Note: the PDK is modified. The flow below ran on IHP SG13G2 with a modified .lib file, in which the cells' delays, pin capacitances and power were randomly rescaled. The results are therefore not those of the original IHP SG13G2. The other PDK files (.lef, .gds, wire RC) are unchanged.

`config.mk`:
```
export PLATFORM = ihp-sg13g2
export DESIGN_NAME = control_sequencer
export DESIGN_NICKNAME = d
export VERILOG_FILES = /design/src/rtl/control_sequencer.sv
export SDC_FILE = /design/constraint.sdc
export NUM_CORES = 1
export LEC_CHECK = 0
export ABC_CLOCK_PERIOD_IN_PS = 1440
export BUFFER_PORTS_ARGS = -buffer_cell sg13g2_buf_2
export CAP_MARGIN = 15
export CORE_AREA = 18 18 81 84
export CTS_CLUSTER_DIAMETER = 100
export DETAILED_ROUTE_END_ITERATION = 7
export DIE_AREA = 0 0 99 102
export LIB_FILES = /design/modified/sg13g2_stdcell_typ_1p20V_25C.lib
export MAX_ROUTING_LAYER = Metal4
export PLACE_DENSITY_LB_ADDON = 0.15
export SKIP_LAST_GASP = 1
export SLEW_MARGIN = 20
export SYNTH_ARGS = -nofsm -noshare
export SYNTH_HDL_FRONTEND = slang
export SYNTH_SLANG_ARGS = --single-unit
```
`constraint.sdc`:
```
create_clock -name CLOCK -period 1.44 [get_ports CLOCK]
set_clock_uncertainty 0.15 [all_clocks]
set_input_delay 0.144 -clock CLOCK [delete_from_list [all_inputs] [get_ports CLOCK]]
set_output_delay 0.144 -clock CLOCK [all_outputs]
set_load 0.1 [all_outputs]
```
`src/rtl/control_sequencer.sv`:
```
// control_sequencer -- microcode sequencer for a small bus-based CPU.
//
// A step counter (T_STATE) walks T0..T4 and every bus/register control is a
// purely combinational decode of the current step, the sticky HALTED flag,
// the opcode and the ALU flags. Instructions are variable length: the counter
// wraps to T0 right after the last useful step of each opcode.
//
// Ports
//   CLOCK, CLEAR_n          rising-edge clock, async active-low reset
//   IR_DATA                 opcode (upper bits beyond [3:0] must be zero)
//   ZERO_FLAG, CARRY_FLAG   registered ALU flags, used by JZ / JC
//   *_n outputs             active-low bus/register controls
//   PC_COUNT_ENABLE, OUT_READ_BUS, ALU_SUBTRACT, CLOCK_HALT  active-high
//   T_STATE                 current microstep
//   HALTED                  sticky halt, cleared only by CLEAR_n
//   ILLEGAL                 undefined opcode seen in T2
module control_sequencer #(
  parameter int OPCODE_WIDTH = 4,
  parameter int STEP_WIDTH   = 3
) (
  input  logic                    CLOCK,
  input  logic                    CLEAR_n,
  input  logic [OPCODE_WIDTH-1:0] IR_DATA,
  input  logic                    ZERO_FLAG,
  input  logic                    CARRY_FLAG,
  output logic                    PC_COUNT_ENABLE,
  output logic                    OUT_READ_BUS,
  output logic                    ALU_SUBTRACT,
  output logic                    CLOCK_HALT,
  output logic                    PC_JUMP_n,
  output logic                    PC_WRITE_BUS_n,
  output logic                    MAR_READ_BUS_n,
  output logic                    RAM_READ_BUS_n,
  output logic                    RAM_WRITE_BUS_n,
  output logic                    A_READ_BUS_n,
  output logic                    A_WRITE_BUS_n,
  output logic                    B_READ_BUS_n,
  output logic                    IR_READ_BUS_n,
  output logic                    IR_WRITE_BUS_n,
  output logic                    ALU_WRITE_BUS_n,
  output logic                    FLAGS_UPDATE_n,
  output logic [STEP_WIDTH-1:0]   T_STATE,
  output logic                    HALTED,
  output logic                    ILLEGAL
);

  localparam logic [STEP_WIDTH-1:0] S0 = STEP_WIDTH'(0);
  localparam logic [STEP_WIDTH-1:0] S1 = STEP_WIDTH'(1);
  localparam logic [STEP_WIDTH-1:0] S2 = STEP_WIDTH'(2);
  localparam logic [STEP_WIDTH-1:0] S3 = STEP_WIDTH'(3);
  localparam logic [STEP_WIDTH-1:0] S4 = STEP_WIDTH'(4);

  localparam logic [3:0] OP_NOP = 4'h0, OP_LDA = 4'h1, OP_ADD = 4'h2,
                         OP_SUB = 4'h3, OP_STA = 4'h4, OP_LDI = 4'h5,
                         OP_JMP = 4'h6, OP_JC  = 4'h7, OP_JZ  = 4'h8,
                         OP_OUT = 4'hE, OP_HLT = 4'hF;

  logic [STEP_WIDTH-1:0] t_q, t_d;
  logic                  halted_q, halted_d;
  logic                  hi_nz;     // opcode has bits set above [3:0]
  logic [3:0]            op;
  logic                  op_undef;  // illegal: high bits or 0x9..0xD
  logic [STEP_WIDTH-1:0] last_step;

  // A 4-bit opcode has no high field to check.
  generate
    if (OPCODE_WIDTH > 4) begin : g_hi
      assign hi_nz = |IR_DATA[OPCODE_WIDTH-1:4];
    end else begin : g_nohi
      assign hi_nz = 1'b0;
    end
  endgenerate

  // Illegal opcodes are folded onto 0x9 so they decode exactly like a NOP.
  assign op       = hi_nz ? 4'h9 : IR_DATA[3:0];
  assign op_undef = (op >= 4'h9) && (op <= 4'hD);

  always_comb begin
    last_step = S2;
    if (op == OP_LDA || op == OP_STA) last_step = S3;
    if (op == OP_ADD || op == OP_SUB) last_step = S4;
  end

  always_comb begin
    t_d      = t_q;
    halted_d = halted_q;
    if (t_q > S4) begin
      t_d = S0;                           // unreachable encodings recover
    end else if (!halted_q) begin
      if (t_q == S2 && op == OP_HLT) halted_d = 1'b1;  // freeze at T2
      else if (t_q >= last_step)      t_d = S0;
      else                            t_d = t_q + S1;
    end
  end

  always_ff @(posedge CLOCK or negedge CLEAR_n) begin
    if (!CLEAR_n) begin
      t_q      <= S0;
      halted_q <= 1'b0;
    end else begin
      t_q      <= t_d;
      halted_q <= halted_d;
    end
  end

  assign T_STATE = t_q;
  assign HALTED  = halted_q;

  // Control decode. Gated by CLEAR_n so T0 controls stay quiet in reset.
  always_comb begin
    PC_COUNT_ENABLE = 1'b0;
    OUT_READ_BUS    = 1'b0;
    ALU_SUBTRACT    = 1'b0;
    CLOCK_HALT      = 1'b0;
    PC_JUMP_n       = 1'b1;
    PC_WRITE_BUS_n  = 1'b1;
    MAR_READ_BUS_n  = 1'b1;
    RAM_READ_BUS_n  = 1'b1;
    RAM_WRITE_BUS_n = 1'b1;
    A_READ_BUS_n    = 1'b1;
    A_WRITE_BUS_n   = 1'b1;
    B_READ_BUS_n    = 1'b1;
    IR_READ_BUS_n   = 1'b1;
    IR_WRITE_BUS_n  = 1'b1;
    ALU_WRITE_BUS_n = 1'b1;
    FLAGS_UPDATE_n  = 1'b1;
    ILLEGAL         = 1'b0;
    if (CLEAR_n) begin
      if (halted_q) begin
        CLOCK_HALT = 1'b1;
      end else if (t_q == S0) begin
        PC_WRITE_BUS_n = 1'b0;
        MAR_READ_BUS_n = 1'b0;
      end else if (t_q == S1) begin
        RAM_WRITE_BUS_n = 1'b0;
        IR_READ_BUS_n   = 1'b0;
        PC_COUNT_ENABLE = 1'b1;
      end else if (t_q == S2) begin
        ILLEGAL = op_undef;
        case (op)
          OP_LDA, OP_ADD, OP_SUB, OP_STA: begin
            IR_WRITE_BUS_n = 1'b0;
            MAR_READ_BUS_n = 1'b0;
          end
          OP_LDI: begin
            IR_WRITE_BUS_n = 1'b0;
            A_READ_BUS_n   = 1'b0;
          end
          OP_JMP: begin
            IR_WRITE_BUS_n = 1'b0;
            PC_JUMP_n      = 1'b0;
          end
          OP_JC: begin
            IR_WRITE_BUS_n = !CARRY_FLAG;
            PC_JUMP_n      = !CARRY_FLAG;
          end
          OP_JZ: begin
            IR_WRITE_BUS_n = !ZERO_FLAG;
            PC_JUMP_n      = !ZERO_FLAG;
          end
          OP_OUT: begin
            A_WRITE_BUS_n = 1'b0;
            OUT_READ_BUS  = 1'b1;
          end
          OP_HLT:  CLOCK_HALT = 1'b1;
          default: ;                      // NOP and illegal
        endcase
      end else if (t_q == S3) begin
        case (op)
          OP_LDA: begin
            RAM_WRITE_BUS_n = 1'b0;
            A_READ_BUS_n    = 1'b0;
          end
          OP_ADD, OP_SUB: begin
            RAM_WRITE_BUS_n = 1'b0;
            B_READ_BUS_n    = 1'b0;
            ALU_SUBTRACT    = (op == OP_SUB);
          end
          OP_STA: begin
            A_WRITE_BUS_n  = 1'b0;
            RAM_READ_BUS_n = 1'b0;
          end
          default: ;
        endcase
      end else if (t_q == S4) begin
        if (op == OP_ADD || op == OP_SUB) begin
          ALU_WRITE_BUS_n = 1'b0;
          A_READ_BUS_n    = 1'b0;
          FLAGS_UPDATE_n  = 1'b0;
          ALU_SUBTRACT    = (op == OP_SUB);
        end
      end
    end
  end

  logic unused_nop;
  assign unused_nop = (OP_NOP == 4'h0);

endmodule

```
`ihp-sg13g2_excerpts/config.mk`:
```
# Excerpt of ihp-sg13g2/config.mk
# The design's config.mk overrides what is set with ?=.
export DONT_USE_CELLS += \
sg13g2_lgcp_1 \
sg13g2_sighold \
sg13g2_slgcp_1 \
sg13g2_dfrbp_2
export IO_PLACER_V ?= Metal2
export IO_PLACER_H ?= Metal3
export MIN_ROUTING_LAYER    ?= Metal2
export MAX_ROUTING_LAYER    ?= Metal5
```
`ihp-sg13g2_excerpts/tech.lef`:
```
# Excerpt of ihp-sg13g2/lef/sg13g2_tech.lef
LAYER Metal1
  TYPE ROUTING ;
  DIRECTION HORIZONTAL ;
  PITCH 0.42 ;
  WIDTH 0.16 ;
END Metal1
LAYER Metal2
  TYPE ROUTING ;
  DIRECTION VERTICAL ;
  PITCH 0.48 ;
  WIDTH 0.20 ;
END Metal2
LAYER Metal3
  TYPE ROUTING ;
  DIRECTION HORIZONTAL ;
  PITCH 0.42 ;
  WIDTH 0.20 ;
END Metal3
LAYER Metal4
  TYPE ROUTING ;
  DIRECTION VERTICAL ;
  PITCH 0.48 ;
  WIDTH 0.20 ;
END Metal4
LAYER Metal5
  TYPE ROUTING ;
  DIRECTION HORIZONTAL ;
  PITCH 0.42 ;
  WIDTH 0.20 ;
END Metal5
# Excerpt of ihp-sg13g2/lef/sg13g2_stdcell.lef
SITE CoreSite
  CLASS CORE ;
  SIZE 0.48 BY 3.78 ;
END CoreSite
```
`ihp-sg13g2_excerpts/setRC.tcl`:
```
# Excerpt of ihp-sg13g2/setRC.tcl
# kohm/um and pF/um, for estimates until the routed wires are extracted.
set_layer_rc -layer Metal2 -resistance 2.53519E-03 -capacitance 1.69121E-04
set_layer_rc -layer Metal3 -resistance 1.54329E-03 -capacitance 1.82832E-04
set_layer_rc -layer Metal4 -resistance 6.31424E-04 -capacitance 1.66454E-04
set_layer_rc -layer Metal5 -resistance 6.84051E-04 -capacitance 8.57431E-05
set_wire_rc -signal -resistance 2.07259E-03 -capacitance 1.73072E-04
set_wire_rc -clock -resistance 2.48603E-03 -capacitance 1.44812E-04
```
`ihp-sg13g2_excerpts/modified/cells.lib`:
```
/* Modified .lib (not the original IHP SG13G2 values) */
/* Excerpt of the modified library that the flow read. Cells: for some kinds of gate, the type with
   the most instances after synthesis (run 1). Some cells of the worst setup path after layout (run
   1) are included. Some of that path's arcs have their delay table, with only the index points near
   the path's slews and loads. Further tables are examples, with their first few index points only.
   Other cells, attributes and tables are omitted. */
/* /design/modified/sg13g2_stdcell_typ_1p20V_25C.lib (modified) */
library (sg13g2_stdcell_typ_1p20V_25C) {
  delay_model : table_lookup;
  capacitive_load_unit (1,pf);
  leakage_power_unit : "1pW";
  time_unit : "1ns";
  voltage_unit : "1V";
  nom_voltage : 1.2;
  power_lut_template (POWER_7x7ds1) {
    variable_1 : input_transition_time;
    variable_2 : total_output_net_capacitance;
  }
  lu_table_template (TIMING_DELAY_7x7ds1) {
    variable_1 : input_net_transition;
    variable_2 : total_output_net_capacitance;
  }
  power_lut_template (passive_POWER_7x1ds1) {
    variable_1 : input_transition_time;
  }
  cell (sg13g2_a21oi_1) {
    area : 9.072;
    cell_leakage_power : 61.8176;
    pin (Y) {
      direction : "output";
      function : "!((A1*A2)+B1)";
      max_capacitance : 0.3;
      timing () {
        related_pin : "A1";
        timing_sense : negative_unate;
        timing_type : combinational;
        cell_rise (TIMING_DELAY_7x7ds1) {
          index_1 ("0.0186, 0.0966, 0.174");
          index_2 ("0.001, 0.0234, 0.039");
          values ( \
            "0.0534776, 0.203721, 0.306359", \
            "0.0828185, 0.240725, 0.343846", \
            "0.0988797, 0.271835, 0.376268" \
          );
        }
      }
    }
    pin (A1) {
      direction : "input";
      capacitance : 0.00283308;
      rise_capacitance : 0.00280676;
      fall_capacitance : 0.0028594;
    }
    pin (A2) {
      direction : "input";
      capacitance : 0.00286652;
      rise_capacitance : 0.00291007;
      fall_capacitance : 0.00282297;
    }
    pin (B1) {
      direction : "input";
      capacitance : 0.00270559;
      rise_capacitance : 0.00277187;
      fall_capacitance : 0.00263932;
    }
  }
  cell (sg13g2_and2_1) {
    area : 9.072;
    cell_leakage_power : 108.712;
    pin (X) {
      direction : "output";
      function : "(A*B)";
      max_capacitance : 0.3;
      timing () {
        related_pin : "A";
        timing_sense : positive_unate;
        timing_type : combinational;
        cell_rise (TIMING_DELAY_7x7ds1) {
          index_1 ("0.0186, 0.0966");
          index_2 ("0.001, 0.0234, 0.039");
          values ( \
            "0.0510491, 0.104013, 0.137664", \
            "0.0758351, 0.129549, 0.163141" \
          );
        }
      }
    }
    pin (A) {
      direction : "input";
      capacitance : 0.00236458;
      rise_capacitance : 0.00236626;
      fall_capacitance : 0.00236289;
    }
    pin (B) {
      direction : "input";
      capacitance : 0.00235859;
      rise_capacitance : 0.00240823;
      fall_capacitance : 0.00230895;
    }
  }
  cell (sg13g2_buf_4) {
    area : 14.5152;
    pin (X) {
      direction : "output";
      function : "A";
      max_capacitance : 1.2;
      timing () {
        related_pin : "A";
        timing_sense : positive_unate;
        timing_type : combinational;
        cell_fall (TIMING_DELAY_7x7ds1) {
          index_1 ("0.0186, 0.0966");
          index_2 ("0.0936, 0.156, 0.2592");
          values ( \
            "0.116514, 0.149094, 0.202373", \
            "0.151851, 0.184575, 0.23778" \
          );
        }
      }
    }
    pin (A) {
      direction : "input";
      capacitance : 0.00366513;
      rise_capacitance : 0.00382061;
      fall_capacitance : 0.00350966;
    }
  }
  cell (sg13g2_buf_8) {
    area : 23.5872;
    cell_leakage_power : 540.298;
    pin (X) {
      direction : "output";
      function : "A";
      max_capacitance : 2.4;
    }
    pin (A) {
      direction : "input";
      capacitance : 0.00848012;
      rise_capacitance : 0.00862176;
      fall_capacitance : 0.00833849;
    }
  }
  cell (sg13g2_dfrbpq_1) {
    area : 48.9888;
    cell_leakage_power : 275.679;
    pin (Q) {
      direction : "output";
      function : "IQ";
      max_capacitance : 0.3;
    }
    pin (CLK) {
      direction : "input";
      capacitance : 0.00351749;
      rise_capacitance : 0.00377107;
      fall_capacitance : 0.00322165;
      internal_power () {
        rise_power (passive_POWER_7x1ds1) {
          index_1 ("0.0186, 0.0966, 0.174");
          values ( \
            "0.0153551, 0.0148181, 0.0148548" \
          );
        }
      }
    }
    pin (D) {
      direction : "input";
      capacitance : 0.00180292;
      rise_capacitance : 0.0017901;
      fall_capacitance : 0.00181574;
    }
    pin (RESET_B) {
      direction : "input";
      capacitance : 0.00646006;
      rise_capacitance : 0.00647267;
      fall_capacitance : 0.00644954;
    }
    ff (IQ,IQN) {
      clear : "RESET_B'";
      clocked_on : "CLK";
      next_state : "D";
    }
  }
  cell (sg13g2_dfrbpq_2) {
    area : 50.8032;
    pin (Q) {
      direction : "output";
      function : "IQ";
      max_capacitance : 0.6;
      timing () {
        related_pin : "CLK";
        timing_sense : non_unate;
        timing_type : rising_edge;
        cell_rise (TIMING_DELAY_7x7ds1) {
          index_1 ("0.0186, 0.0966, 0.174");
          index_2 ("0.001, 0.0468");
          values ( \
            "0.164129, 0.23446", \
            "0.200927, 0.271249", \
            "0.226101, 0.296407" \
          );
        }
      }
    }
    pin (CLK) {
      direction : "input";
      capacitance : 0.00352941;
      rise_capacitance : 0.00378342;
      fall_capacitance : 0.00323305;
    }
    pin (D) {
      direction : "input";
      capacitance : 0.00180757;
      rise_capacitance : 0.00179493;
      fall_capacitance : 0.00182021;
    }
    pin (RESET_B) {
      direction : "input";
      capacitance : 0.00651601;
      rise_capacitance : 0.00652917;
      fall_capacitance : 0.00650505;
    }
    ff (IQ,IQN) {
      clear : "RESET_B'";
      clocked_on : "CLK";
      next_state : "D";
    }
  }
  cell (sg13g2_inv_1) {
    area : 5.4432;
    cell_leakage_power : 25.8313;
    pin (Y) {
      direction : "output";
      function : "!(A)";
      max_capacitance : 0.3;
      timing () {
        related_pin : "A";
        timing_sense : negative_unate;
        timing_type : combinational;
        cell_rise (TIMING_DELAY_7x7ds1) {
          index_1 ("0.0186, 0.0966");
          index_2 ("0.001, 0.0234");
          values ( \
            "0.0234438, 0.0967825", \
            "0.0454101, 0.145212" \
          );
        }
      }
    }
    pin (A) {
      direction : "input";
      capacitance : 0.00358431;
      rise_capacitance : 0.003649;
      fall_capacitance : 0.00351964;
    }
  }
  cell (sg13g2_nand2_1) {
    area : 7.2576;
    cell_leakage_power : 56.0595;
    pin (Y) {
      direction : "output";
      function : "!(A*B)";
      max_capacitance : 0.3;
      internal_power () {
        related_pin : "B";
        rise_power (POWER_7x7ds1) {
          index_1 ("0.0186, 0.0966, 0.174");
          index_2 ("0.001, 0.0234, 0.039");
          values ( \
            "0.00170715, 0.00183627, 0.00181467", \
            "0.00157364, 0.00171714, 0.00172169", \
            "0.00167546, 0.00166317, 0.00169565" \
          );
        }
      }
    }
    pin (A) {
      direction : "input";
      capacitance : 0.0040403;
      rise_capacitance : 0.0040987;
      fall_capacitance : 0.00398191;
    }
    pin (B) {
      direction : "input";
      capacitance : 0.00416937;
      rise_capacitance : 0.00433444;
      fall_capacitance : 0.00400428;
    }
  }
  cell (sg13g2_nand3_1) {
    area : 9.072;
    pin (Y) {
      direction : "output";
      function : "!(A*B*C)";
      max_capacitance : 0.3;
      timing () {
        related_pin : "C";
        timing_sense : negative_unate;
        timing_type : combinational;
        cell_fall (TIMING_DELAY_7x7ds1) {
          index_1 ("0.0186, 0.0966, 0.174");
          index_2 ("0.001, 0.0234");
          values ( \
            "0.0451494, 0.152085", \
            "0.0654854, 0.176773", \
            "0.0789123, 0.197645" \
          );
        }
      }
    }
    pin (A) {
      direction : "input";
      capacitance : 0.00403168;
      rise_capacitance : 0.00408204;
      fall_capacitance : 0.00398132;
    }
    pin (B) {
      direction : "input";
      capacitance : 0.00421329;
      rise_capacitance : 0.00436087;
      fall_capacitance : 0.0040657;
    }
    pin (C) {
      direction : "input";
      capacitance : 0.00417084;
      rise_capacitance : 0.00434035;
      fall_capacitance : 0.00400133;
    }
  }
  cell (sg13g2_nor2_1) {
    area : 7.2576;
    cell_leakage_power : 49.7541;
    pin (Y) {
      direction : "output";
      function : "!(A+B)";
      max_capacitance : 0.3;
    }
    pin (A) {
      direction : "input";
      capacitance : 0.00349678;
      rise_capacitance : 0.00346401;
      fall_capacitance : 0.00352956;
    }
    pin (B) {
      direction : "input";
      capacitance : 0.00335692;
      rise_capacitance : 0.00344169;
      fall_capacitance : 0.00327214;
    }
  }
  cell (sg13g2_nor3_1) {
    area : 9.072;
    pin (Y) {
      direction : "output";
      function : "!(A+B+C)";
      max_capacitance : 0.3;
      timing () {
        related_pin : "C";
        timing_sense : negative_unate;
        timing_type : combinational;
        cell_rise (TIMING_DELAY_7x7ds1) {
          index_1 ("0.0186, 0.0966, 0.174");
          index_2 ("0.001, 0.0234");
          values ( \
            "0.0582682, 0.271257", \
            "0.0847237, 0.302439", \
            "0.102182, 0.334586" \
          );
        }
      }
    }
    pin (A) {
      direction : "input";
      capacitance : 0.00346263;
      rise_capacitance : 0.00341565;
      fall_capacitance : 0.00350959;
    }
    pin (B) {
      direction : "input";
      capacitance : 0.0034756;
      rise_capacitance : 0.00346455;
      fall_capacitance : 0.00348666;
    }
    pin (C) {
      direction : "input";
      capacitance : 0.00333357;
      rise_capacitance : 0.00342261;
      fall_capacitance : 0.00324454;
    }
  }
  cell (sg13g2_o21ai_1) {
    area : 9.072;
    cell_leakage_power : 60.7872;
    pin (Y) {
      direction : "output";
      function : "!((A1+A2)*B1)";
      max_capacitance : 0.3;
      timing () {
        related_pin : "A1";
        timing_sense : negative_unate;
        timing_type : combinational;
        cell_fall (TIMING_DELAY_7x7ds1) {
          index_1 ("0.0186, 0.0966, 0.174");
          index_2 ("0.001, 0.0234");
          values ( \
            "0.0417084, 0.127246", \
            "0.065891, 0.158899", \
            "0.0808974, 0.185668" \
          );
        }
      }
      internal_power () {
        related_pin : "B1";
        rise_power (POWER_7x7ds1) {
          index_1 ("0.0186, 0.0966");
          index_2 ("0.001, 0.0234");
          values ( \
            "0.00222672, 0.00290197", \
            "0.00202507, 0.00259164" \
          );
        }
      }
    }
    pin (A1) {
      direction : "input";
      capacitance : 0.00323669;
      rise_capacitance : 0.00332561;
      fall_capacitance : 0.00314776;
    }
    pin (A2) {
      direction : "input";
      capacitance : 0.00320698;
      rise_capacitance : 0.00338644;
      fall_capacitance : 0.00302751;
    }
    pin (B1) {
      direction : "input";
      capacitance : 0.00308124;
      rise_capacitance : 0.00316764;
      fall_capacitance : 0.00299485;
    }
  }
  cell (sg13g2_or3_1) {
    area : 12.7008;
    cell_leakage_power : 45.1115;
    pin (X) {
      direction : "output";
      function : "(A+B+C)";
      max_capacitance : 0.3;
      timing () {
        related_pin : "A";
        timing_sense : positive_unate;
        timing_type : combinational;
        cell_rise (TIMING_DELAY_7x7ds1) {
          index_1 ("0.0186, 0.0966, 0.174");
          index_2 ("0.001, 0.0234, 0.039");
          values ( \
            "0.0413161, 0.0846061, 0.11258", \
            "0.0674829, 0.111025, 0.138974", \
            "0.085273, 0.129514, 0.157439" \
          );
        }
      }
    }
    pin (A) {
      direction : "input";
      capacitance : 0.0033725;
      rise_capacitance : 0.00338625;
      fall_capacitance : 0.00335876;
    }
    pin (B) {
      direction : "input";
      capacitance : 0.00328592;
      rise_capacitance : 0.00333369;
      fall_capacitance : 0.00323814;
    }
    pin (C) {
      direction : "input";
      capacitance : 0.003124;
      rise_capacitance : 0.00324921;
      fall_capacitance : 0.00299881;
    }
  }
}
```
(results with the modified .lib)
# The excerpt's cells in the synthesized netlist (run 1)
# synth_cell_usage
cell	n	area_um2
nand2_1	11	79.8
o21ai_1	8	72.6
nand3_1	7	63.5
nor2_1	7	50.8
dfrbpq_1	4	196.0
nor3_1	4	36.3
buf_8	3	70.8
a21oi_1	3	27.2
inv_1	3	16.3
or3_1	2	25.4
and2_1	2	18.1
buf_4	1	14.5
types not in the excerpt (17)	29	308.4
total	84	979.7

# Cell delays on the worst setup path of the routed design (run 1)
# Loads are pin plus wire capacitance. Wire resistance can move a delay away from a plain table lookup.
# layout_launch
path_kind	register to output
launch_clock_arrival_ns	0.1303
# layout_arcs
cell	arc	edge_in_out	wire_delay_in_ns	in_slew_ns	load_cap_pF	arc_delay_ns
dfrbpq_2	CLK -> Q	rise -> rise	0.0000	0.0315	0.0435	0.2350
nor2b_1	B_N -> Y	rise -> rise	0.0008	0.0961	0.0103	0.1691
nand3_1	C -> Y	rise -> fall	0.0000	0.1108	0.0154	0.1400
nor3_1	C -> Y	fall -> rise	0.0003	0.1220	0.0051	0.1313
o21ai_1	A1 -> Y	rise -> fall	0.0000	0.1208	0.0046	0.0859
buf_4	A -> X	fall -> fall	0.0000	0.0502	0.1033	0.1350
# layout_capture
t_arrival_ns	1.0294
required_time_ns	1.1460
path_slack_ns	0.1166

(results with the modified .lib)
==> results.py, run 1 <==
metrics = {
    "logic_synthesis": {
        "synth_top_area_frac": 0.200,
        "yosysSeqAreaShare": 0.200,
        "synth_area_um2": 980,
        "postSynthCellCount": 84,
        "ys_types": 29,
        "yosysTopAreaCell": "dfrbpq_1",
        "avgSynthCellArea_um2": 11.7,
        "synth-seq-cells": 4,
        "yosysWarnings": 1,
        "synth_nets": 92,
        "ys_top_cells_by_area": "dfrbpq_1 20%, nand2_1 8.1%, o21ai_1 7.4%",
    },
    "timing": {
        "min_period_over_period": 0.919,
        "timing.hold.ws_ps": 56.1,
        "clock.fmax_ghz": 0.756,
        "fanout_violations": 0,
        "relSlewSlack": 0.920,
        "period_minus_slack_ps": 1320,
        "setup_viol": 0,
        "slew_violations": 0,
        "tightest_slew_ps": 200,
        "hold_viol": 0,
        "rsz0062_at_grt": "false",
    },
    "worst_setup_path": {
        "r2r-start": "T_STATE[0]$_DFFE_PN0P_",
        "worstPathMaxFanout": 8,
        "reg2reg_to": "T_STATE[1]$_DFFE_PN0P_",
        "reg2regPathDepth": 4,
        "path_cells": "nor2b_1 -> nand3_1 -> nor3_1 -> o21ai_1 -> buf_4",
        "worstSetupPathType": "reg2out",
        "cp-startpoint": "T_STATE[0]$_DFFE_PN0P_",
        "rrSetupSlack_ps": 480,
        "critPathMaxStageDelay_ps": 240,
        "cp-end-kind": "primary output",
        "crit_slowest_cell": "dfrbpq_2",
        "crit_required_ps": 1150,
        "arrival_ps": 1030,
        "critPathLaunchType": "flop",
    },
    "floorplanning": {
        "nWellTaps": 0,
        "dieWidth_um": 99,
        "initial_utilization": 0.244,
        "die_y_um": 102,
        "num_rows": 17,
        "design.core.area_um2": 4010,
        "ios": 29,
        "die_area_um2": 10100,
    },
    "final_layout": {
        "seq_area_um2": 203,
        "fillers": 305,
        "n_antenna_cell": 0,
        "final_cells": 116,
        "drive_above_1_share": 0.388,
        "final_area_um2": 1270,
        "multiInputGateArea_um2": 677,
        "nets": 126,
        "syn_to_final_growth_pct": 29.8,
    },
    "power_and_ir_drop": {
        "vdd_drop_max_uv": 374,
        "sw_frac_of_total": 0.191,
        "switchingPower_uw": 63.1,
        "p_leak_nw": 131,
        "p_seq_frac": 0.618,
        "p_int_uw": 267,
        "p_per_area_nw_per_um2": 260,
        "pwr-share-comb": 0.147,
        "total_power_uw": 330,
        "clkPwrFrac": 0.235,
    },
    "placed_design": {
        "hpwl_um": 2200,
        "place_congestion": 0.589,
        "dp_cells": 113,
        "port_buffers": 28,
        "post_dp_cell_area_um2": 1220,
    },
    "grt": {
        "track_usage": 0.0524,
        "gr-max-usage-layer": "Metal2",
        "use_metal2": 0.0983,
        "use_metal4": 0,
        "metal3_usage": 0.0576,
        "gr-total-overflow": 0,
        "grt_pass1_vias": 669,
        "grt_max_degree": 9,
        "grt_pass1_wl_um": 4230,
        "antenna_found_initial": 0,
    },
    "detailed_routing": {
        "antenna_left": 0,
        "drt_wl_total_um": 2610,
        "firstDrtPassIters": 4,
        "initialDrtViolationCount": 42,
        "wl_per_cell_um": 22.5,
        "drc_errors": 0,
        "vias": 646,
        "via_per_inst": 5.57,
    },
    "clock_network": {
        "clk_latency_ps": 130,
        "cts_buffer_depth": 2,
        "ctsRootBufferMaster": "buf_2",
        "htreeDepth": 1,
        "cts.sinks": 4,
        "cts_tree": "done",
        "cts.clk_slew.worst_paths_ps": 30,
        "cts_hold_buf": 0,
        "cts_buffers": 3,
    },
    "run_status": {
        "status": "completed",
    },
    "run": {
        "drv_cap": 0,
    },
    "hold_path": {
        "hp-class": "in2async",
    },
}
metal layers:
layer,wire [µm],part of all wire,vias up
Metal3,1180,0.45,4
Metal2,1420,0.54,290
Metal1,-,-,352
Metal5,0,0,-
Metal4,13,0.0050,0
Yosys cell counts (all sizes together):
master and number:
a21o 2, a21oi 4, a22oi 1, and2 2
and3 1, and4 1, buf 7, dfrbpq 4
inv 3, nand2 11, nand2b 4, nand3 7
nand3b 1, nand4 3, nor2 9, nor2b 6
nor3 4, nor4 1, o21ai 8, or2 3
or3 2
worst max-delay path by stage:
| stage | end | depth (start not counted) |
|---|---|---|
| floorplan | ALU_SUBTRACT | 5 |
| global placement | A_WRITE_BUS_n | 5 |
| detailed placement | PC_JUMP_n | 5 |
| CTS | PC_JUMP_n | 5 |
| global route | A_READ_BUS_n | 5 |
| finish | A_WRITE_BUS_n | 5 |
final cells by class:
cell class                      instances  area share
Clock buffer                            3      0.0214
Inverter                                3      0.0128
Multi-Input combinational cell         70       0.532
Sequential cell                         4       0.160
Timing Repair Buffer                   36       0.274
cells in the final DEF, fill, tap and decap left out:
cell / synthesis / routed
and2_1: 2 / 2
o21ai_1: 8 / 8
nor2b_2: 1 / 1
nor3_1: 4 / 3
nor3_2: 0 / 1
buf_8: 3 / 1
inv_1: 3 / 3
a22oi_1: 1 / 1
a21oi_1: 3 / 3
buf_2: 1 / 26
and4_1: 1 / 1
nand2b_1: 3 / 3
nand3_1: 7 / 7
or2_1: 2 / 2
nand3b_1: 1 / 1
nor4_1: 1 / 1
nand2b_2: 1 / 1
a21oi_2: 1 / 1
and3_1: 1 / 1
nand4_1: 3 / 3
nand2_1: 11 / 11
or2_2: 1 / 1
buf_1: 2 / 8
or3_1: 2 / 2
nor2b_1: 5 / 5
nor2_1: 7 / 4
dfrbpq_2: 0 / 4
buf_4: 1 / 4
nor2_2: 2 / 5
a21o_1: 2 / 2
stage by stage:
stage                     TNS [ps]  setup slack, ps   util
after global routing             0             15.7  0.317
after CTS                        0             71.6  0.311
after global placement           0              222  0.304
after floorplan              -1690             -880      -
after detailed placement         0              216  0.304
final                            0              117  0.317
flip-flops by register name, indices dropped and copies added, names as in the netlist:
| name | cells |
|---|---|
| HALTED | 1 |
| T_STATE | 3 |
what timing repair did:
item	4_1_cts	5_1_grt
endpoints found under the setup margin	0	6
gates resized for setup	0	5
setup buffers	0	0
logic make-up after synthesis:
group	Yosys count	synth area share
compound gates	15	0.154
buf+inv	10	0.128
flops	4	0.200
simple gates	55	0.519
worst max-delay path: cells and delay by family (launching register included):
kind                   cells  cell delay, ps
AND/OR/NAND/NOR            3             440
flip-flops                 1             240
buffers and inverters      1             130
AO/OA/AOI/OAI              1              90
power by group through the flow:
stage | clock (mW) | sequential [mW] | combinational (mW)
after floorplan | 0 | 0.206 | 0.0351
after global placement | 0 | 0.206 | 0.0487
after detailed placement | 0 | 0.206 | 0.0487
after CTS | 0.0769 | 0.204 | 0.0489
after global routing | 0.0861 | 0.204 | 0.0532
final | 0.0775 | 0.204 | 0.0485
Power figures use the tool's default switching activity.
==> inputs of run 2 (changes only) <==
--- a/config.mk
+++ b/config.mk
@@ -5,7 +5,7 @@
 export SDC_FILE = /design/constraint.sdc
 export NUM_CORES = 1
 export LEC_CHECK = 0
-export ABC_CLOCK_PERIOD_IN_PS = 1440
+export ABC_CLOCK_PERIOD_IN_PS = 1200
 export BUFFER_PORTS_ARGS = -buffer_cell sg13g2_buf_2
 export CAP_MARGIN = 15
 export CORE_AREA = 18 18 81 84
@@ -14,7 +14,6 @@
 export DIE_AREA = 0 0 99 102
 export LIB_FILES = /design/modified/sg13g2_stdcell_typ_1p20V_25C.lib
 export MAX_ROUTING_LAYER = Metal4
-export PLACE_DENSITY_LB_ADDON = 0.15
 export SKIP_LAST_GASP = 1
 export SLEW_MARGIN = 20
 export SYNTH_ARGS = -nofsm -noshare
==> constraint.sdc (replaced) <==
create_clock -name CLOCK -period 1.2 [get_ports CLOCK]
set_clock_uncertainty 0.15 [all_clocks]
set_input_delay 0.12 -clock CLOCK [delete_from_list [all_inputs] [get_ports CLOCK]]
set_output_delay 0.12 -clock CLOCK [all_outputs]
set_load 0.1 [all_outputs]
(results with the modified .lib)
==> results.py, run 2 (synthesis gave the netlist of run 1 again) <==
metrics = {
    "final_layout": {
        "n_antenna_cell": 0,
        "mostFrequentLayoutCells": "20 x buf_2, 18 x buf_1, 11 x buf_8",
        "largest_reg_flops": 3,
        "drive_above_1_share": 0.417,
        "fin_util": 0.376,
        "syn_to_final_growth_pct": 54.1,
        "fillers": 281,
        "layout_commonest_cell": "buf_2",
        "nets": 137,
        "final_area_um2": 1510,
    },
    "clock_network": {
        "cts_tree": "done",
        "cts.sinks": 4,
        "ctsRootBufferMaster": "buf_2",
        "htreeDepth": 1,
        "cts_buffers": 3,
        "cts.clk_slew.worst_paths_ps": 30,
        "clk_latency_ps": 130,
        "cts_buffer_depth": 2,
    },
    "grt": {
        "grt_pass1_vias": 711,
        "gr-total-overflow": 0,
        "track_usage": 0.0572,
        "antenna_found_initial": 0,
        "grt_pass1_wl_um": 4620,
        "grt_max_degree": 9,
    },
    "detailed_routing": {
        "drt_wl_total_um": 2860,
        "wl_per_cell_um": 22.5,
        "initialDrtViolationCount": 55,
        "via_per_inst": 5.46,
        "vias": 694,
        "drc_errors": 0,
        "firstDrtPassIters": 4,
        "antenna_left": 0,
    },
    "floorplanning": {
        "ios": 29,
        "initial_utilization": 0.244,
        "dieWidth_um": 99,
        "nWellTaps": 0,
        "die_y_um": 102,
        "num_rows": 17,
        "design.core.area_um2": 4010,
        "die_area_um2": 10100,
    },
    "hold_path": {
        "hp-class": "in2async",
    },
    "timing": {
        "period_minus_slack_ps": 1200,
        "relSlewSlack": 0.919,
        "setup_viol": 1,
        "min_period_over_period": 1.00,
        "fin_ws_ps": -4.18,
        "fanout_violations": 0,
        "rsz0062_at_grt": "true",
        "clock.fmax_ghz": 0.830,
        "tightest_slew_ps": 202,
        "hold_viol": 0,
        "slew_violations": 0,
    },
    "worst_setup_path": {
        "crit_required_ps": 930,
        "cp-end-kind": "primary output",
        "arrival_ps": 930,
        "rrSetupSlack_ps": 280,
        "worstPathMaxFanout": 4,
        "critPathLaunchType": "flop",
        "worstSetupPathType": "reg2out",
    },
    "placed_design": {
        "port_buffers": 28,
        "hpwl_um": 2330,
        "post_dp_cell_area_um2": 1360,
        "place_congestion": 0.593,
    },
    "power_and_ir_drop": {
        "vdd_drop_max_uv": 2200,
        "p_leak_nw": 125,
        "p_per_area_nw_per_um2": 263,
    },
    "run_status": {
        "violations": "setup timing",
        "status": "complete, but fails checks",
    },
    "run": {
        "drv_cap": 0,
    },
}
## run 2: layout make-up
cell class                      count  area [µm²]  share of cell area
Clock buffer                        3        27.2              0.0180
Inverter                            3        18.1              0.0120
Multi-Input combinational cell     70         702               0.465
Sequential cell                     4         203               0.135
Timing Repair Buffer               47         559               0.370
## run 2: repair_timing
action                                 in CTS  in global routing
cloned                                      0                  0
setup endpoints to repair                   6                 14
endpoints found under the hold margin       0                  0
hold buffers                                0                  0
pin swaps                                   5                  7
setup buffers                               7                  1
resized for setup                           5                  6
## run 2: per-layer routing
layer   routed length (µm)  vias to the layer above  GRT usage  part of all wire
Metal5                   0                        -          -                 0
Metal1                   -                      375          -                 -
Metal4                  80                        0          0             0.028
Metal2                1510                      301      0.108              0.53
Metal3                1270                       18     0.0624              0.44
## run 2: metrics by stage
stage / power [mW] / std cells / TNS, ps / worst slack, ps / hold slack [ps]
floorplan: 0.290 / 84 / -3940 / -1100 / 65.2
global placement: 0.308 / 116 / 0 / 83.9 / 166
detailed placement: 0.309 / 116 / 0 / 59.6 / 165
CTS: 0.399 / 126 / -72.8 / -22.7 / 30.0
global route: 0.415 / 127 / -560 / -95.6 / 28.3
finish: 0.397 / 127 / -4.18 / -4.18 / 36.5
## run 2: path summary, 6_finish.rpt
check,startpoint,endpoint,cells after the start
worst max-delay path,T_STATE[1]$_DFFE_PN0P_,PC_JUMP_n,5
max in group asynchronous,CLEAR_n,T_STATE[0]$_DFFE_PN0P_,2
worst min register to register,T_STATE[2]$_DFFE_PN0P_,T_STATE[0]$_DFFE_PN0P_,1
worst max register to register,T_STATE[1]$_DFFE_PN0P_,T_STATE[1]$_DFFE_PN0P_,4
worst min-delay path,CLEAR_n,T_STATE[2]$_DFFE_PN0P_,1
min in group CLOCK,IR_DATA[3],HALTED$_DFFE_PN0P_,3
## run 2: critical path, stage by stage, from the launching register on
cell	delay (ps)
dfrbpq_2	200
nor2b_2	160
nand2_1	100
nor3_2	140
o21ai_1	90
buf_8	120
## run 2: power by group
part           switching (mW)  internal [mW]
sequential                  0          0.245
clock                  0.0368         0.0528
combinational          0.0366         0.0255
==> inputs of run 3 (changes only) <==
--- a/config.mk
+++ b/config.mk
@@ -5,6 +5,7 @@
 export SDC_FILE = /design/constraint.sdc
 export NUM_CORES = 1
 export LEC_CHECK = 0
+export ABC_AREA = 1
 export ABC_CLOCK_PERIOD_IN_PS = 1200
 export BUFFER_PORTS_ARGS = -buffer_cell sg13g2_buf_2
 export CAP_MARGIN = 15
(results with the modified .lib)
==> results.py, run 3 <==
metrics = {
    "power_and_ir_drop": {
        "p_per_area_nw_per_um2": 251,
        "vdd_drop_max_uv": 895,
        "p_leak_nw": 121,
    },
    "timing": {
        "min_period_over_period": 1.05,
        "timing.setup.tns_ps": -170,
        "period_minus_slack_ps": 1260,
        "hold_viol": 0,
        "tightest_slew_ps": 201,
        "clock.fmax_ghz": 0.795,
        "fin_ws_ps": -57.4,
        "setup_viol": 5,
        "timing.hold.ws_ps": 126,
        "rsz0062_at_grt": "true",
        "fanout_violations": 0,
        "relSlewSlack": 0.920,
        "slew_violations": 0,
    },
    "worst_setup_path": {
        "critical_path.endpoint": "IR_WRITE_BUS_n",
        "critPathMaxStageDelay_ps": 220,
        "path_cells": "inv_8 -> nor2b_2 -> nand2_2 -> buf_4 -> nor3_2 -> o21ai_1 -> buf_4",
        "reg2regPathDepth": 8,
        "reg2reg_to": "T_STATE[2]$_DFFE_PN0P_",
        "cp_common_cell": "buf_4",
        "rrSetupSlack_ps": 90,
        "worstPathMaxFanout": 3,
        "worstSetupPathType": "reg2out",
        "crit_required_ps": 930,
        "cp_top_family": "simple AND/OR/NAND/NOR gates",
        "path_depth": 7,
        "crit_slowest_cell": "dfrbpq_2",
        "r2r-start": "T_STATE[2]$_DFFE_PN0P_",
        "path_buf_inv": 3,
        "cp-end-kind": "primary output",
        "arrival_ps": 990,
        "cp-startpoint": "T_STATE[2]$_DFFE_PN0P_",
        "critPathLaunchType": "flop",
    },
    "detailed_routing": {
        "antenna_left": 0,
        "wl_per_cell_um": 20.0,
        "metal2_length_um": 1620,
        "dr_wl_metal3_um": 1100,
        "drt_wl_total_um": 2780,
        "wl_metal4_um": 63,
        "via_per_inst": 5.05,
        "firstDrtPassIters": 4,
        "drc_errors": 0,
        "vias": 702,
        "initialDrtViolationCount": 77,
    },
    "floorplanning": {
        "dieWidth_um": 99,
        "design.core.area_um2": 4010,
        "ios": 29,
        "initial_utilization": 0.226,
        "nWellTaps": 0,
        "die_y_um": 102,
        "die_area_um2": 10100,
        "num_rows": 17,
    },
    "grt": {
        "gr-total-overflow": 0,
        "track_usage": 0.0524,
        "grt_pass1_wl_um": 4240,
        "grt_max_degree": 7,
        "antenna_found_initial": 0,
        "grt_pass1_vias": 673,
    },
    "clock_network": {
        "cts_buffers": 3,
        "cts.sinks": 4,
        "cts.clk_slew.worst_paths_ps": 30,
        "cts_tree": "done",
        "htreeDepth": 1,
        "cts_hold_buf": 0,
        "clk_latency_ps": 130,
        "cts_buffer_depth": 2,
        "ctsRootBufferMaster": "buf_2",
    },
    "logic_synthesis": {
        "synth_top_area_frac": 0.216,
        "synth_common_cells": "17 x nand2_1, 9 x nor2_1, 6 x inv_1, 6 x nand3_1, 5 x o21ai_1",
        "ys_types": 27,
        "synth-seq-cells": 4,
        "yosysWarnings": 1,
        "postSynthCellCount": 81,
        "synth_nets": 89,
        "synth_most_common_cell": "nand2_1",
        "avgSynthCellArea_um2": 11.2,
        "ys.flop_type": "dfrbpq_1",
        "ys_top_cells_by_area": "dfrbpq_1 22%, nand2_1 14%, nor2_1 7.2%",
        "yosysTopAreaCell": "dfrbpq_1",
        "yosysSeqAreaShare": 0.216,
        "synth_area_um2": 905,
    },
    "final_layout": {
        "mostFrequentLayoutCells": "23 x buf_1, 21 x buf_2, 15 x nand2_1",
        "drive_above_1_share": 0.489,
        "syn_to_final_growth_pct": 76.8,
        "layout_commonest_cell": "buf_1",
        "nets": 149,
        "n_antenna_cell": 0,
        "final_area_um2": 1600,
        "fin_util": 0.399,
        "largest_reg_flops": 3,
    },
    "placed_design": {
        "dp_slack_ps": 15.1,
        "port_buffers": 28,
        "post_dp_cell_area_um2": 1330,
        "place_congestion": 0.621,
        "hpwl_um": 2150,
    },
    "hold_path": {
        "hp-class": "in2reg",
    },
    "run": {
        "drv_cap": 0,
    },
    "run_status": {
        "violations": "setup timing",
        "status": "complete, but fails checks",
    },
}
run 3: power by group:
group	switching [mW]	internal, mW	total, mW
Clock	0.0363	0.0527	0.0891
Combinational	0.0389	0.0243	0.0632
Sequential	0.00190	0.248	0.249
Total	0.0771	0.325	0.402
run 3: cell type report:
cell class / instances / area [µm²]
Fill cell: 284 / 2410
Multi-Input combinational cell: 64 / 630
Sequential cell: 4 / 203
Clock buffer: 3 / 27.2
Inverter: 11 / 96.2
Timing Repair Buffer: 57 / 644
run 3: tightest hold or removal path, cell delays in order:
cell and delay [ps]:
buf_2 70, and2_2 90, nand3b_1 40, o21ai_1 40
run 3: how the worst min path moves through the flow:
stage	cells after the start	endpoint	from
after detailed placement	2	T_STATE[2]$_DFFE_PN0P_	T_STATE[2]$_DFFE_PN0P_
after CTS	4	T_STATE[2]$_DFFE_PN0P_	IR_DATA[1]
after global routing	4	T_STATE[2]$_DFFE_PN0P_	IR_DATA[1]
final	4	T_STATE[2]$_DFFE_PN0P_	IR_DATA[1]
after global placement	2	T_STATE[2]$_DFFE_PN0P_	T_STATE[2]$_DFFE_PN0P_
after floorplan	0	HALTED$_DFFE_PN0P_	CLEAR_n
run 3: layer usage:
layer,vias to the layer above,track usage,share of wire
Metal1,382,-,-
Metal2,302,0.102,0.58
Metal3,18,0.0546,0.39
Metal4,0,0,0.023
Metal5,-,-,0
run 3: per-stage QoR:
step                std cells  power [mW]
global placement          119       0.309
finish                    139       0.402
floorplan                  81       0.290
CTS                       132       0.401
global route              139       0.413
detailed placement        119       0.310
run 3: kinds of logic after synthesis:
family,Yosys count,share of synthesized area
DFF,4,0.216
and+or+nand+nor,56,0.567
AOI/OAI and AO/OA,8,0.0862
buffers and inverters,13,0.130
run 3: repair_timing:
| action | CTS | global route |
|---|---|---|
| setup buffers | 10 | 7 |
| endpoints found under the setup margin | 10 | 17 |
| gates resized for setup | 8 | 13 |
| pin swaps | 6 | 7 |
